[config.mk]
export PLATFORM = ihp-sg13g2
export DESIGN_NAME = rx_rate_change_ctrl
export DESIGN_NICKNAME = d
export VERILOG_FILES = /design/src/rtl/rx_rate_change_ctrl_pkg.sv /design/src/rtl/rx_rate_change_ctrl_lane_mask.sv /design/src/rtl/rx_rate_change_ctrl.sv
export SDC_FILE = /design/constraint.sdc
export NUM_CORES = 1
export LEC_CHECK = 0
export ABC_AREA = 1
export ABC_CLOCK_PERIOD_IN_PS = 4600
export BUFFER_PORTS_ARGS = -buffer_cell sg13g2_buf_2
export CORE_ASPECT_RATIO = 2
export CORE_MARGIN = 30
export CORE_UTILIZATION = 40
export CTS_CLUSTER_SIZE = 8
export DETAILED_ROUTE_END_ITERATION = 8
export SLEW_MARGIN = 25
export SYNTH_ARGS = -nofsm -noshare
export SYNTH_HDL_FRONTEND = slang
export SYNTH_HIERARCHICAL = 1
export SYNTH_SLANG_ARGS = --single-unit
[constraint.sdc]
create_clock -name clk -period 4.6 [get_ports clk]
set_clock_uncertainty 0.1 [all_clocks]
set_input_delay 1.38 -clock clk [delete_from_list [all_inputs] [get_ports clk]]
set_output_delay 1.38 -clock clk [all_outputs]
set_load 0.005 [all_outputs]
[src/rtl/rx_rate_change_ctrl_pkg.sv]
// Shared definitions for the RX rate-change sequencer: state encodings,
// generation encodings and the GEN to PIPE Rate mapping.
package rx_rate_change_ctrl_pkg;

    typedef logic [2:0] state_t;

    localparam state_t ST_IDLE        = 3'd0;
    localparam state_t ST_WAIT_EIDLE  = 3'd1;
    localparam state_t ST_ASSERT_RATE = 3'd2;
    localparam state_t ST_WAIT_PHY    = 3'd3;
    localparam state_t ST_SETTLE      = 3'd4;
    localparam state_t ST_DONE        = 3'd5;
    localparam state_t ST_FAIL        = 3'd6;

    localparam logic [2:0] GEN1 = 3'd1;
    localparam logic [2:0] GEN2 = 3'd2;
    localparam logic [2:0] GEN3 = 3'd3;

    function automatic logic [2:0] gen_to_rate(input logic [2:0] gen);
        return gen - 3'd1;
    endfunction

endpackage

[src/rtl/rx_rate_change_ctrl_lane_mask.sv]
// Active-lane mask latch and sticky PhyStatus accumulator for the rate-change
// sequencer; all_done reports completion including this cycle's PhyStatus.
module rx_lane_mask_collect
    import rx_rate_change_ctrl_pkg::*;
#(
    parameter int MAX_LANES = 16
) (
    input  logic                 clk,
    input  logic                 reset,
    input  logic [4:0]           lane_count,
    input  logic                 latch_mask,
    input  logic                 clr,
    input  logic                 acc_en,
    input  logic [MAX_LANES-1:0] phy_status,
    output logic [MAX_LANES-1:0] mask,
    output logic                 all_done
);

    logic [MAX_LANES-1:0] mask_q, mask_d, new_mask_s;
    logic [MAX_LANES-1:0] sticky_q, sticky_d;
    int                   lane_n_s;

    // Clamp the lane count (0 behaves as 1) and build a thermometer mask.
    always_comb begin
        lane_n_s = int'(lane_count);
        if (lane_n_s == 0) begin
            lane_n_s = 1;
        end else if (lane_n_s > MAX_LANES) begin
            lane_n_s = MAX_LANES;
        end else begin
            lane_n_s = int'(lane_count);
        end
        for (int i = 0; i < MAX_LANES; i++) begin
            new_mask_s[i] = (i < lane_n_s);
        end
    end

    // Next-state for the latched mask and the sticky accumulator.
    always_comb begin
        if (latch_mask) begin
            mask_d = new_mask_s;
        end else begin
            mask_d = mask_q;
        end
        if (clr) begin
            sticky_d = '0;
        end else if (acc_en) begin
            sticky_d = sticky_q | (phy_status & mask_q);
        end else begin
            sticky_d = sticky_q;
        end
    end

    // Mask and sticky state registers.
    always_ff @(posedge clk or negedge reset) begin
        if (!reset) begin
            mask_q   <= '0;
            sticky_q <= '0;
        end else begin
            mask_q   <= mask_d;
            sticky_q <= sticky_d;
        end
    end

    assign mask     = mask_q;
    assign all_done = ((sticky_q | (phy_status & mask_q)) == mask_q);

endmodule

[src/rtl/rx_rate_change_ctrl.sv]
// PIPE RX rate-change sequencer: quiesce, wait for electrical idle, switch
// Rate, collect PhyStatus, flush, then publish the new GEN to the RX datapath.
module rx_rate_change_ctrl
    import rx_rate_change_ctrl_pkg::*;
#(
    parameter int MAX_LANES     = 16,
    parameter int MAX_GEN       = 3,
    parameter int EIDLE_TIMEOUT = 1024,
    parameter int PHY_TIMEOUT   = 4096,
    parameter int SETTLE_CYCLES = 8
) (
    input  logic                 clk,
    input  logic                 reset,
    input  logic                 req_rate_change,
    input  logic [2:0]           target_gen,
    input  logic [4:0]           numberOfDetectedLanes,
    input  logic [MAX_LANES-1:0] RxElectricalIdle,
    input  logic [MAX_LANES-1:0] PhyStatus,
    output logic [2:0]           GEN,
    output logic [2:0]           pipe_rate,
    output logic                 rx_hold,
    output logic                 rx_flush,
    output logic                 busy,
    output logic                 done,
    output logic                 fail,
    output logic [2:0]           state_sts
);

    localparam int TMAX_A  = (EIDLE_TIMEOUT > PHY_TIMEOUT) ? EIDLE_TIMEOUT : PHY_TIMEOUT;
    localparam int TMAX    = (TMAX_A > SETTLE_CYCLES) ? TMAX_A : SETTLE_CYCLES;
    localparam int TIMER_W = $clog2(TMAX + 1);

    state_t               state_q, state_d;
    logic [TIMER_W-1:0]   timer_q, timer_d;
    logic [2:0]           gen_q, gen_d, target_q, target_d, rate_q, rate_d;
    logic                 hold_q, hold_d, flush_q, flush_d, busy_q, busy_d;
    logic                 done_q, done_d, fail_q, fail_d;
    logic                 latch_mask_s, clr_sticky_s, acc_en_s, phy_all_s, timer_last_s;
    logic [MAX_LANES-1:0] mask_s;

    rx_lane_mask_collect #(.MAX_LANES(MAX_LANES)) u_mask (
        .clk        (clk),
        .reset      (reset),
        .lane_count (numberOfDetectedLanes),
        .latch_mask (latch_mask_s),
        .clr        (clr_sticky_s),
        .acc_en     (acc_en_s),
        .phy_status (PhyStatus),
        .mask       (mask_s),
        .all_done   (phy_all_s)
    );

    assign timer_last_s = (timer_q <= TIMER_W'(1));

    // Sequencer next-state logic; completion is tested before timeout so ties resolve as success.
    always_comb begin
        state_d      = state_q;
        timer_d      = timer_q;
        gen_d        = gen_q;
        target_d     = target_q;
        rate_d       = rate_q;
        hold_d       = hold_q;
        flush_d      = flush_q;
        busy_d       = busy_q;
        done_d       = 1'b0;
        fail_d       = 1'b0;
        latch_mask_s = 1'b0;
        clr_sticky_s = 1'b0;
        acc_en_s     = 1'b0;
        case (state_q)
            ST_IDLE: begin
                if (!req_rate_change) begin
                    state_d = ST_IDLE;
                end else if (target_gen == gen_q) begin
                    done_d = 1'b1;
                end else if ((target_gen == 3'd0) || (target_gen > 3'(MAX_GEN))) begin
                    fail_d = 1'b1;
                end else begin
                    target_d     = target_gen;
                    busy_d       = 1'b1;
                    hold_d       = 1'b1;
                    timer_d      = TIMER_W'(EIDLE_TIMEOUT);
                    latch_mask_s = 1'b1;
                    state_d      = ST_WAIT_EIDLE;
                end
            end
            ST_WAIT_EIDLE: begin
                if ((RxElectricalIdle & mask_s) == mask_s) begin
                    state_d = ST_ASSERT_RATE;
                end else if (timer_last_s) begin
                    fail_d  = 1'b1;
                    rate_d  = gen_to_rate(gen_q);
                    flush_d = 1'b0;
                    timer_d = '0;
                    state_d = ST_FAIL;
                end else begin
                    timer_d = timer_q - TIMER_W'(1);
                end
            end
            ST_ASSERT_RATE: begin
                rate_d       = gen_to_rate(target_q);
                flush_d      = 1'b1;
                clr_sticky_s = 1'b1;
                timer_d      = TIMER_W'(PHY_TIMEOUT);
                state_d      = ST_WAIT_PHY;
            end
            ST_WAIT_PHY: begin
                acc_en_s = 1'b1;
                if (phy_all_s) begin
                    gen_d   = target_q;
                    timer_d = TIMER_W'(SETTLE_CYCLES);
                    state_d = ST_SETTLE;
                end else if (timer_last_s) begin
                    fail_d  = 1'b1;
                    rate_d  = gen_to_rate(gen_q);
                    flush_d = 1'b0;
                    timer_d = '0;
                    state_d = ST_FAIL;
                end else begin
                    timer_d = timer_q - TIMER_W'(1);
                end
            end
            ST_SETTLE: begin
                if (timer_last_s) begin
                    flush_d = 1'b0;
                    done_d  = 1'b1;
                    timer_d = '0;
                    state_d = ST_DONE;
                end else begin
                    timer_d = timer_q - TIMER_W'(1);
                end
            end
            ST_DONE, ST_FAIL: begin
                hold_d  = 1'b0;
                busy_d  = 1'b0;
                state_d = ST_IDLE;
            end
            default: begin
                rate_d  = gen_to_rate(gen_q);
                hold_d  = 1'b0;
                flush_d = 1'b0;
                busy_d  = 1'b0;
                timer_d = '0;
                state_d = ST_IDLE;
            end
        endcase
    end

    // Sequencer state and output registers.
    always_ff @(posedge clk or negedge reset) begin
        if (!reset) begin
            state_q  <= ST_IDLE;
            timer_q  <= '0;
            gen_q    <= GEN1;
            target_q <= GEN1;
            rate_q   <= 3'd0;
            hold_q   <= 1'b0;
            flush_q  <= 1'b0;
            busy_q   <= 1'b0;
            done_q   <= 1'b0;
            fail_q   <= 1'b0;
        end else begin
            state_q  <= state_d;
            timer_q  <= timer_d;
            gen_q    <= gen_d;
            target_q <= target_d;
            rate_q   <= rate_d;
            hold_q   <= hold_d;
            flush_q  <= flush_d;
            busy_q   <= busy_d;
            done_q   <= done_d;
            fail_q   <= fail_d;
        end
    end

    assign GEN       = gen_q;
    assign pipe_rate = rate_q;
    assign rx_hold   = hold_q;
    assign rx_flush  = flush_q;
    assign busy      = busy_q;
    assign done      = done_q;
    assign fail      = fail_q;
    assign state_sts = state_q;

endmodule

==> flow_metrics.env, run 1 <==
export IMPL_status="finished with violations"
export IMPL_violations="fanout limit"
export IMPL_diodes=0
export IMPL_htreeDepth=4
export IMPL_syn_num_nets=515
export IMPL_drv_fanout=1
export IMPL_static_leakage_power_nw=547
export IMPL_ys_top_cells_by_count="104 x nand2_1, 69 x inv_1, 61 x dfrbpq_1"
export IMPL_crit_type="input pin to flop"
export IMPL_worstPathMaxFanout=7
export IMPL_die_area_um2=35600
export IMPL_fmax_mhz=383
export IMPL_required_ns=4.66
export IMPL_fillers=961
export IMPL_hold_end="pipe_rate[2]"
export IMPL_cts_buffer_depth=2
export IMPL_drtIter0Drc=116
export IMPL_slowest_delay_ns=0.35
export IMPL_vdd_drop_max_uv=4200
export IMPL_clock_latency_ns=0.29
export IMPL_drt_vias_per_instance=5.68
export IMPL_gp_congestion=0.515
export IMPL_final_max_slew_viol_count=0
export IMPL_arrival_ns=2.67
export IMPL_r2r_end="u_mask/mask[2]"
export IMPL_cpMostUsedCell="nand3_1"
export IMPL_rsz0062_at_grt="no"
export IMPL_r2r_start="state_sts[0]"
export IMPL_syn_area_per_cell_um2=13.5
export IMPL_yosys_warnings=4
export IMPL_critPathTopFamily="simple AND/OR/NAND/NOR gates"
export IMPL_grt_overflow_total=0
export IMPL_nets=599
export IMPL_slowest_stage="nor2_1"
export IMPL_whs_ns=0.185
export IMPL_cts_root_buf="buf_8"
export IMPL_grt_start_max_net_pins=17
export IMPL_dr_pass1_iters=4
export IMPL_crit_path_end_kind="flop"
export IMPL_grt_pass1_wl_um=20500
export IMPL_hpwl_um=10600
export IMPL_drive_above_1_share_pct=17.1
export IMPL_synth_flop_cell="dfrbpq_1"
export IMPL_die_w_um=149
export IMPL_synth_cell_types=27
export IMPL_clk_pin_slew_ns=0.03
export IMPL_tapCellCount=0
export IMPL_yosysSeqAreaShare_pct=47.0
export IMPL_setup_tns_final_ns=0
export IMPL_layout_min_cycle_time_ns=2.61
export IMPL_post_cts_resized=0
export IMPL_synth_top_area_cell="dfrbpq_1"
export IMPL_vias=3162
export IMPL_area_growth_pct=20.6
export IMPL_critPathBufInv=2
export IMPL_grt_pass1_vias=3317
export IMPL_synth_area_leaders="dfrbpq_1 47%, nand2_1 12%, nor2_1 5.9%"
export IMPL_startpoint_type="input pin"
export IMPL_clkSinkCount=61
export IMPL_hold_violations=0
export IMPL_maxCapViolations=0
export IMPL_hold_buffers=0
export IMPL_fin_crit_sh_pct=56.7
export IMPL_min_path_cells=2
export IMPL_grt_usage_pct=5.24
export IMPL_ant_nets=0
export IMPL_totalWireLength_um=13100
export IMPL_r2r_setup_slack_ns=2.80
export IMPL_initial_core_util_pct=40.3
export IMPL_powerDensity_nw_per_um2=334
export IMPL_antenna_found_initial=0
export IMPL_ios=57
export IMPL_reg2reg_depth=8
export IMPL_yosysTopAreaCellShare_pct=47.0
export IMPL_finalPower_mw=2.57
export IMPL_ys_ff_latch=61
export IMPL_cts_tree="done"
export IMPL_path_cells="buf_2, xor2_1, nand3_1, nand3_1, nor2_1, inv_1, nor3_1, a21oi_1"
export IMPL_cts_buffers=17
export IMPL_hold_start="pipe_rate[2]"
export IMPL_rows=47
export IMPL_setup_violations=0
export IMPL_fp_dieH_um=238
export IMPL_coreArea_um2=15800
export IMPL_cts_setup_buffers=0
export IMPL_hold_class="flop to flop"
export IMPL_wl_per_cell_um=23.5
export IMPL_io_buffers=56
export IMPL_synth_most_common_cell="nand2_1"
export IMPL_worst_slew_pin_slew_ns=0.514
export IMPL_max_slew_margin_pct=79.5
export IMPL_postSynthCellCount=472
export IMPL_syn_area_um2=6360
export IMPL_route_detailed_drc=0
## registers in the layout (all words and copies together) (netlist names)
signal	cells
u_mask/sticky_q	16
fail	1
target_q	3
state_sts	3
u_mask/mask	16
timer_q	13
rx_flush	1
done	1
busy	1
pipe_rate	3
GEN	3
## worst max path at each step
stage | start | endpoint | slack, ns | cells past startpoint
finish | target_gen[0] | u_mask/mask[2] | 1.99 | 8
global route | target_gen[0] | u_mask/mask[2] | 1.87 | 8
CTS | target_gen[0] | u_mask/mask[2] | 1.99 | 8
detailed placement | target_gen[0] | u_mask/mask[2] | 1.69 | 8
global placement | target_gen[0] | u_mask/mask[10] | 1.79 | 9
floorplan | target_gen[0] | u_mask/mask[13] | 2.05 | 9
## cell type report
type	count	area, µm²	area share [%]
Multi-Input combinational cell	332	2900	37.7
Sequential cell	61	2990	38.9
Timing Repair Buffer	72	624	8.13
Clock buffer	17	749	9.76
Clock inverter	3	16.3	0.213
Inverter	72	401	5.22
## through the flow
stage	cell area (µm²)	instances	util (%)	setup WS (ns)
3_5_place_dp	6910	537	43.8	1.69
5_1_grt	7670	557	48.6	1.87
6_report	7670	557	48.6	1.99
4_1_cts	7670	557	48.6	1.99
2_1_floorplan	6360	472	-	2.05
3_3_place_gp	6910	537	43.8	1.79
## power by group
part | internal (mW) | switching (mW) | total, mW
logic | 0.286 | 0.423 | 0.709
registers | 1.02 | 0.119 | 1.14
clock network | 0.521 | 0.196 | 0.718
## cells in the final DEF, fill, tap and decap left out
cell type  Yosys  final
a21o_1         7      7
a21oi_1       33     33
a22oi_1        1      1
and2_1         2      2
buf_1          3     16
buf_16         0     16
buf_2          2     56
buf_8          1      1
dfrbpq_1      61     61
inv_1         69     72
inv_2          2      2
inv_4          1      1
nand2_1      104    104
nand2_2       11     11
nand2b_1      14     14
nand3_1       29     29
nand3b_1      13     13
nand4_1        2      2
nor2_1        52     52
nor2_2         6      6
nor2b_1        5      5
nor3_1         4      4
nor3_2         1      1
o21ai_1       38     38
or2_2          1      1
xnor2_1        6      6
xor2_1         3      3
## per-layer routing
layer	global-route usage, %	vias up	wire (µm)
Metal1	-	1717	-
Metal2	11.6	1409	6430
Metal3	9.49	36	6530
Metal4	0	0	155
Metal5	0	-	0
## cell families (layout without fill, tap and decap cells)
group           Yosys count  after routing  synth area share, %
buf+inv                  79            164                 7.53
flops                    61             61                 47.0
compound gates           79             79                 11.7
xor+xnor                  9              9                 2.05
simple gates            244            244                 31.8
## worst reg2reg max path: stages (launching register included)
cell	delay, ns
dfrbpq_1	0.23
nor2_2	0.10
inv_2	0.08
nor2_1	0.20
inv_1	0.09
nor2_1	0.32
inv_1	0.23
nor3_1	0.21
a21oi_1	0.11
(Power assumes the default switching activity.)
==> inputs of run 2 (changes only) <==
Settings changed: ABC_CLOCK_PERIOD_IN_PS 4600 to 2500.
Clock period 4.6 ns to 2.5 ns, I/O delays scaled along.
==> flow_metrics.env, run 2 (synthesis results as in run 1) <==
export IMPL_ant_nets=0
export IMPL_antenna_found_initial=0
export IMPL_cts_buffers=17
export IMPL_status="finished with violations"
export IMPL_grt_pass1_vias=3322
export IMPL_worstPathMaxFanout=6
export IMPL_gp_congestion=0.514
export IMPL_drt_vias_per_instance=5.68
export IMPL_post_cts_resized=0
export IMPL_comb_power_share_pct=27.7
export IMPL_clk_pin_slew_ns=0.03
export IMPL_ios=57
export IMPL_setup_tns_final_ns=0
export IMPL_rows=47
export IMPL_route_detailed_drc=0
export IMPL_setup_violations=0
export IMPL_arrival_ns=1.93
export IMPL_hpwl_um=10800
export IMPL_diodes=0
export IMPL_maxCapViolations=0
export IMPL_fillers=992
export IMPL_fin_crit_sh_pct=74.5
export IMPL_grt_pass1_wl_um=20500
export IMPL_nets=602
export IMPL_die_w_um=149
export IMPL_drtIter0Drc=105
export IMPL_clock_power_share_pct=28.0
export IMPL_max_slew_margin_pct=85.2
export IMPL_vdd_drop_max_uv=9400
export IMPL_p_sw_share_pct=28.8
export IMPL_cts_buffer_depth=2
export IMPL_hold_class="flop to flop"
export IMPL_layout_common_cells="104 x nand2_1, 72 x inv_1, 61 x dfrbpq_1"
export IMPL_seqPwrFrac_pct=44.3
export IMPL_area_growth_pct=21.0
export IMPL_violations="fanout limit"
export IMPL_final_common_cell="nand2_1"
export IMPL_powerDensity_nw_per_um2=614
export IMPL_layout_min_cycle_time_ns=1.86
export IMPL_final_max_slew_viol_count=0
export IMPL_htreeDepth=4
export IMPL_cts_root_buf="buf_8"
export IMPL_rsz0062_at_grt="no"
export IMPL_cts_tree="done"
export IMPL_wl_per_cell_um=23.6
export IMPL_fmax_mhz=537
export IMPL_dr_pass1_iters=4
export IMPL_final_cells=560
export IMPL_placedCellCount=540
export IMPL_slowest_delay_ns=0.28
export IMPL_clkSinkCount=61
export IMPL_coreArea_um2=15800
export IMPL_path_cells="buf_2, xor2_1, nand3_1, nand3_1, nor2_1, nand2_2, o21ai_1, o21ai_1, o21ai_1"
export IMPL_startpoint_type="input pin"
export IMPL_clock_latency_ns=0.30
export IMPL_drive_above_1_share_pct=17.5
export IMPL_slowest_stage="nor2_1"
export IMPL_grt_overflow_total=0
export IMPL_initial_core_util_pct=40.3
export IMPL_stdcell_area_um2=7700
export IMPL_vias=3179
export IMPL_postPlaceCellArea_um2=6940
export IMPL_static_leakage_power_nw=540
export IMPL_hold_buffers=0
export IMPL_fp_dieH_um=238
export IMPL_totalWireLength_um=13200
export IMPL_grt_start_max_net_pins=17
export IMPL_cts_setup_buffers=0
export IMPL_worst_slew_pin_slew_ns=0.372
export IMPL_cpMostUsedCell="o21ai_1"
export IMPL_die_area_um2=35600
export IMPL_io_buffers=56
export IMPL_r2r_setup_slack_ns=0.81
export IMPL_required_ns=2.57
export IMPL_tapCellCount=0
export IMPL_crit_path_end_kind="flop"
export IMPL_hold_violations=0
export IMPL_whs_ns=0.184
export IMPL_drv_fanout=1
export IMPL_power_internal_mw=3.37
export IMPL_power_switching_mw=1.36
export IMPL_grt_usage_pct=5.22
export IMPL_crit_type="input pin to flop"
[run 2: changes by cell type in the layout (fill, tap and decap cells not counted), sizes merged]
cell	before	now
buf	89	92
[run 2: final cells by class]
class	instances	area, µm²	area share [%]
inverters	72	401	5.21
flip-flops and latches	61	2990	38.8
clock inverters	3	16.3	0.212
multi-input cells	332	2900	37.6
clock buffers	17	749	9.73
repair buffers	75	651	8.46
[run 2: worst paths after layout]
| path | cells past startpoint | to | from |
|---|---|---|---|
| max reg2reg | 9 | u_mask/mask[13] | state_sts[0] |
| min in group asynchronous | 1 | timer_q[0] | reset |
| max | 9 | u_mask/mask[13] | target_gen[0] |
| max in group asynchronous | 3 | GEN[0] | reset |
| min reg2reg | 2 | pipe_rate[2] | pipe_rate[2] |
| min | 2 | pipe_rate[2] | pipe_rate[2] |
[run 2: through the flow]
stage	total power, mW	setup slack, ns	utilization, %
after floorplan	3.01	0.578	-
after global placement	3.41	0.383	44.0
after detailed placement	3.42	0.322	44.0
after CTS	4.76	0.624	48.8
after global routing	5.01	0.518	48.8
final	4.73	0.639	48.8
[run 2: power groups by stage]
stage                     registers [mW]  clock network (mW)  logic (mW)
after floorplan                     2.04                   0       0.975
after global placement              2.11                   0        1.30
after detailed placement            2.11                   0        1.31
after CTS                           2.10                1.34        1.32
after global routing                2.13                1.37        1.50
final                               2.09                1.32        1.31
[run 2: critical path, delay by kind of cell]
kind	cells	cell delay (ns)
simple gates	4	0.61
xor+xnor	1	0.10
compound gates	3	0.39
buf+inv	1	0.07
[run 2: metal layers]
layer	wire [µm]	global-route usage (%)
Metal3	6620	9.36
Metal5	0	0
Metal2	6460	11.7
Metal4	168	0
==> inputs of run 3 (changes only) <==
Settings changed: ABC_CLOCK_PERIOD_IN_PS 2500 to 1900.
Clock period 2.5 ns to 1.9 ns, I/O delays scaled along.
==> flow_metrics.env, run 3 (synthesis results as in run 1) <==
export IMPL_status="finished with violations"
export IMPL_violations="fanout limit"
export IMPL_diodes=0
export IMPL_hpwl_um=10800
export IMPL_coreArea_um2=15800
export IMPL_cpMostUsedCell="o21ai_1"
export IMPL_area_growth_pct=22.6
export IMPL_rsz0062_at_grt="no"
export IMPL_r2r_setup_slack_ns=0.40
export IMPL_clkSinkCount=61
export IMPL_regArea_um2=2990
export IMPL_drt_vias_per_instance=5.59
export IMPL_clock_latency_ns=0.29
export IMPL_multi_input_area_um2=2900
export IMPL_initial_core_util_pct=40.3
export IMPL_htreeDepth=4
export IMPL_max_slew_margin_pct=89.9
export IMPL_required_ns=1.96
export IMPL_route_detailed_drc=0
export IMPL_grt_start_max_net_pins=17
export IMPL_fin_crit_sh_pct=83.2
export IMPL_slowest_delay_ns=0.20
export IMPL_cts_tree="done"
export IMPL_clk_pin_slew_ns=0.03
export IMPL_layout_min_cycle_time_ns=1.58
export IMPL_worstPathMaxFanout=6
export IMPL_grt_overflow_total=0
export IMPL_grt_pass1_wl_um=20300
export IMPL_grt_usage_pct=5.15
export IMPL_vias=3186
export IMPL_critPathBufInv=2
export IMPL_maxCapViolations=0
export IMPL_p_sw_share_pct=28.3
export IMPL_crit_type="input pin to flop"
export IMPL_critPathTopFamily="simple AND/OR/NAND/NOR gates"
export IMPL_cts_setup_buffers=0
export IMPL_nets=612
export IMPL_die_w_um=149
export IMPL_drv_fanout=1
export IMPL_hold_violations=0
export IMPL_hold_class="flop to flop"
export IMPL_setup_violations=0
export IMPL_tapCellCount=0
export IMPL_seqPwrFrac_pct=44.2
export IMPL_powerDensity_nw_per_um2=796
export IMPL_fillers=991
export IMPL_crit_path_end_kind="flop"
export IMPL_cts_root_buf="buf_8"
export IMPL_startpoint_type="input pin"
export IMPL_clock_power_share_pct=27.6
export IMPL_drive_above_1_share_pct=17.2
export IMPL_fp_dieH_um=238
export IMPL_placedCellCount=550
export IMPL_power_internal_mw=4.45
export IMPL_setup_tns_final_ns=0
export IMPL_gp_congestion=0.522
export IMPL_post_cts_resized=0
export IMPL_io_buffers=56
export IMPL_wl_per_cell_um=22.8
export IMPL_final_cells=570
export IMPL_cts_buffers=17
export IMPL_use_metal3_pct=9.32
export IMPL_hold_buffers=0
export IMPL_rows=47
export IMPL_metal2_usage_pct=11.4
export IMPL_grt_pass1_vias=3293
export IMPL_path_cells="buf_2, xor2_1, nand3_1, nand3_1, nor2_1, buf_8, nand2_2, o21ai_1, o21ai_1, o21ai_1"
export IMPL_grt_use_metal4_pct=0
export IMPL_die_area_um2=35600
export IMPL_static_leakage_power_nw=533
export IMPL_antenna_found_initial=0
export IMPL_dr_pass1_iters=4
export IMPL_layout_common_cells="104 x nand2_1, 72 x inv_1, 61 x dfrbpq_1"
export IMPL_slowest_stage="o21ai_1"
export IMPL_power_switching_mw=1.76
export IMPL_ios=57
export IMPL_worst_slew_pin_slew_ns=0.254
export IMPL_top_usage_layer="Metal2"
export IMPL_final_max_slew_viol_count=0
export IMPL_ant_nets=0
export IMPL_comb_power_share_pct=28.2
export IMPL_vdd_drop_max_uv=9950
export IMPL_fmax_mhz=633
export IMPL_cts_buffer_depth=2
export IMPL_final_common_cell="nand2_1"
export IMPL_drtIter0Drc=128
export IMPL_whs_ns=0.183
export IMPL_totalWireLength_um=13000
export IMPL_arrival_ns=1.64
-- run 3: changes by cell type in the layout (fill, tap and decap cells not counted), sizes merged --
| cell | previous run | this run |
|---|---|---|
| buf | 92 | 102 |
-- run 3: worst register-to-register path, stage by stage, from the launching register on --
cell	delay, ns
dfrbpq_1	0.25
inv_1	0.06
nand2_1	0.04
nand2_1	0.06
nor2_1	0.07
nand2_1	0.06
nor2_1	0.06
nand2_1	0.06
nor2_1	0.06
inv_1	0.06
nand2_1	0.05
nand3_1	0.13
nand2_2	0.11
inv_1	0.09
o21ai_1	0.06
o21ai_1	0.06
-- run 3: cell type report --
cell class | instances | area share [%]
clock buffer | 17 | 9.60
clock inverter | 3 | 0.209
inverter | 72 | 5.14
multi-input combinational | 332 | 37.1
sequential | 61 | 38.3
timing repair buffer | 85 | 9.65
-- run 3: path summary, 6_finish.rpt --
path / cells past startpoint / endpoint / start
max in group asynchronous: 3 / target_q[2] / reset
min reg2reg: 2 / pipe_rate[2] / pipe_rate[2]
min: 2 / pipe_rate[2] / pipe_rate[2]
max reg2reg: 15 / timer_q[4] / u_mask/mask[11]
max: 10 / u_mask/mask[13] / target_gen[0]
min in group asynchronous: 1 / timer_q[9] / reset
-- run 3: per-stage QoR --
step                      worst slack, ns  util, %  power [mW]  instance area [µm²]
after CTS                           0.330     49.5        6.27                 7800
after global routing                0.161     49.5        6.60                 7800
after floorplan                     0.158        -        3.96                 6360
after global placement            0.00991     44.6        4.49                 7040
final                               0.320     49.5        6.21                 7800
after detailed placement          0.00470     44.6        4.52                 7040
-- run 3: power by group through the flow --
stage	logic (mW)	registers [mW]	clock network (mW)
final	1.75	2.75	1.71
after global placement	1.73	2.76	0
after detailed placement	1.75	2.77	0
after floorplan	1.28	2.68	0
after CTS	1.77	2.75	1.74
after global routing	2.01	2.80	1.79
-- run 3: routing by layer --
metal   vias up  part of all wire, %  routed length [µm]
Metal5        -                    0                   0
Metal4        0                  1.7                 220
Metal1     1740                    -                   -
Metal2     1405                   47                6110
Metal3       41                   51                6650
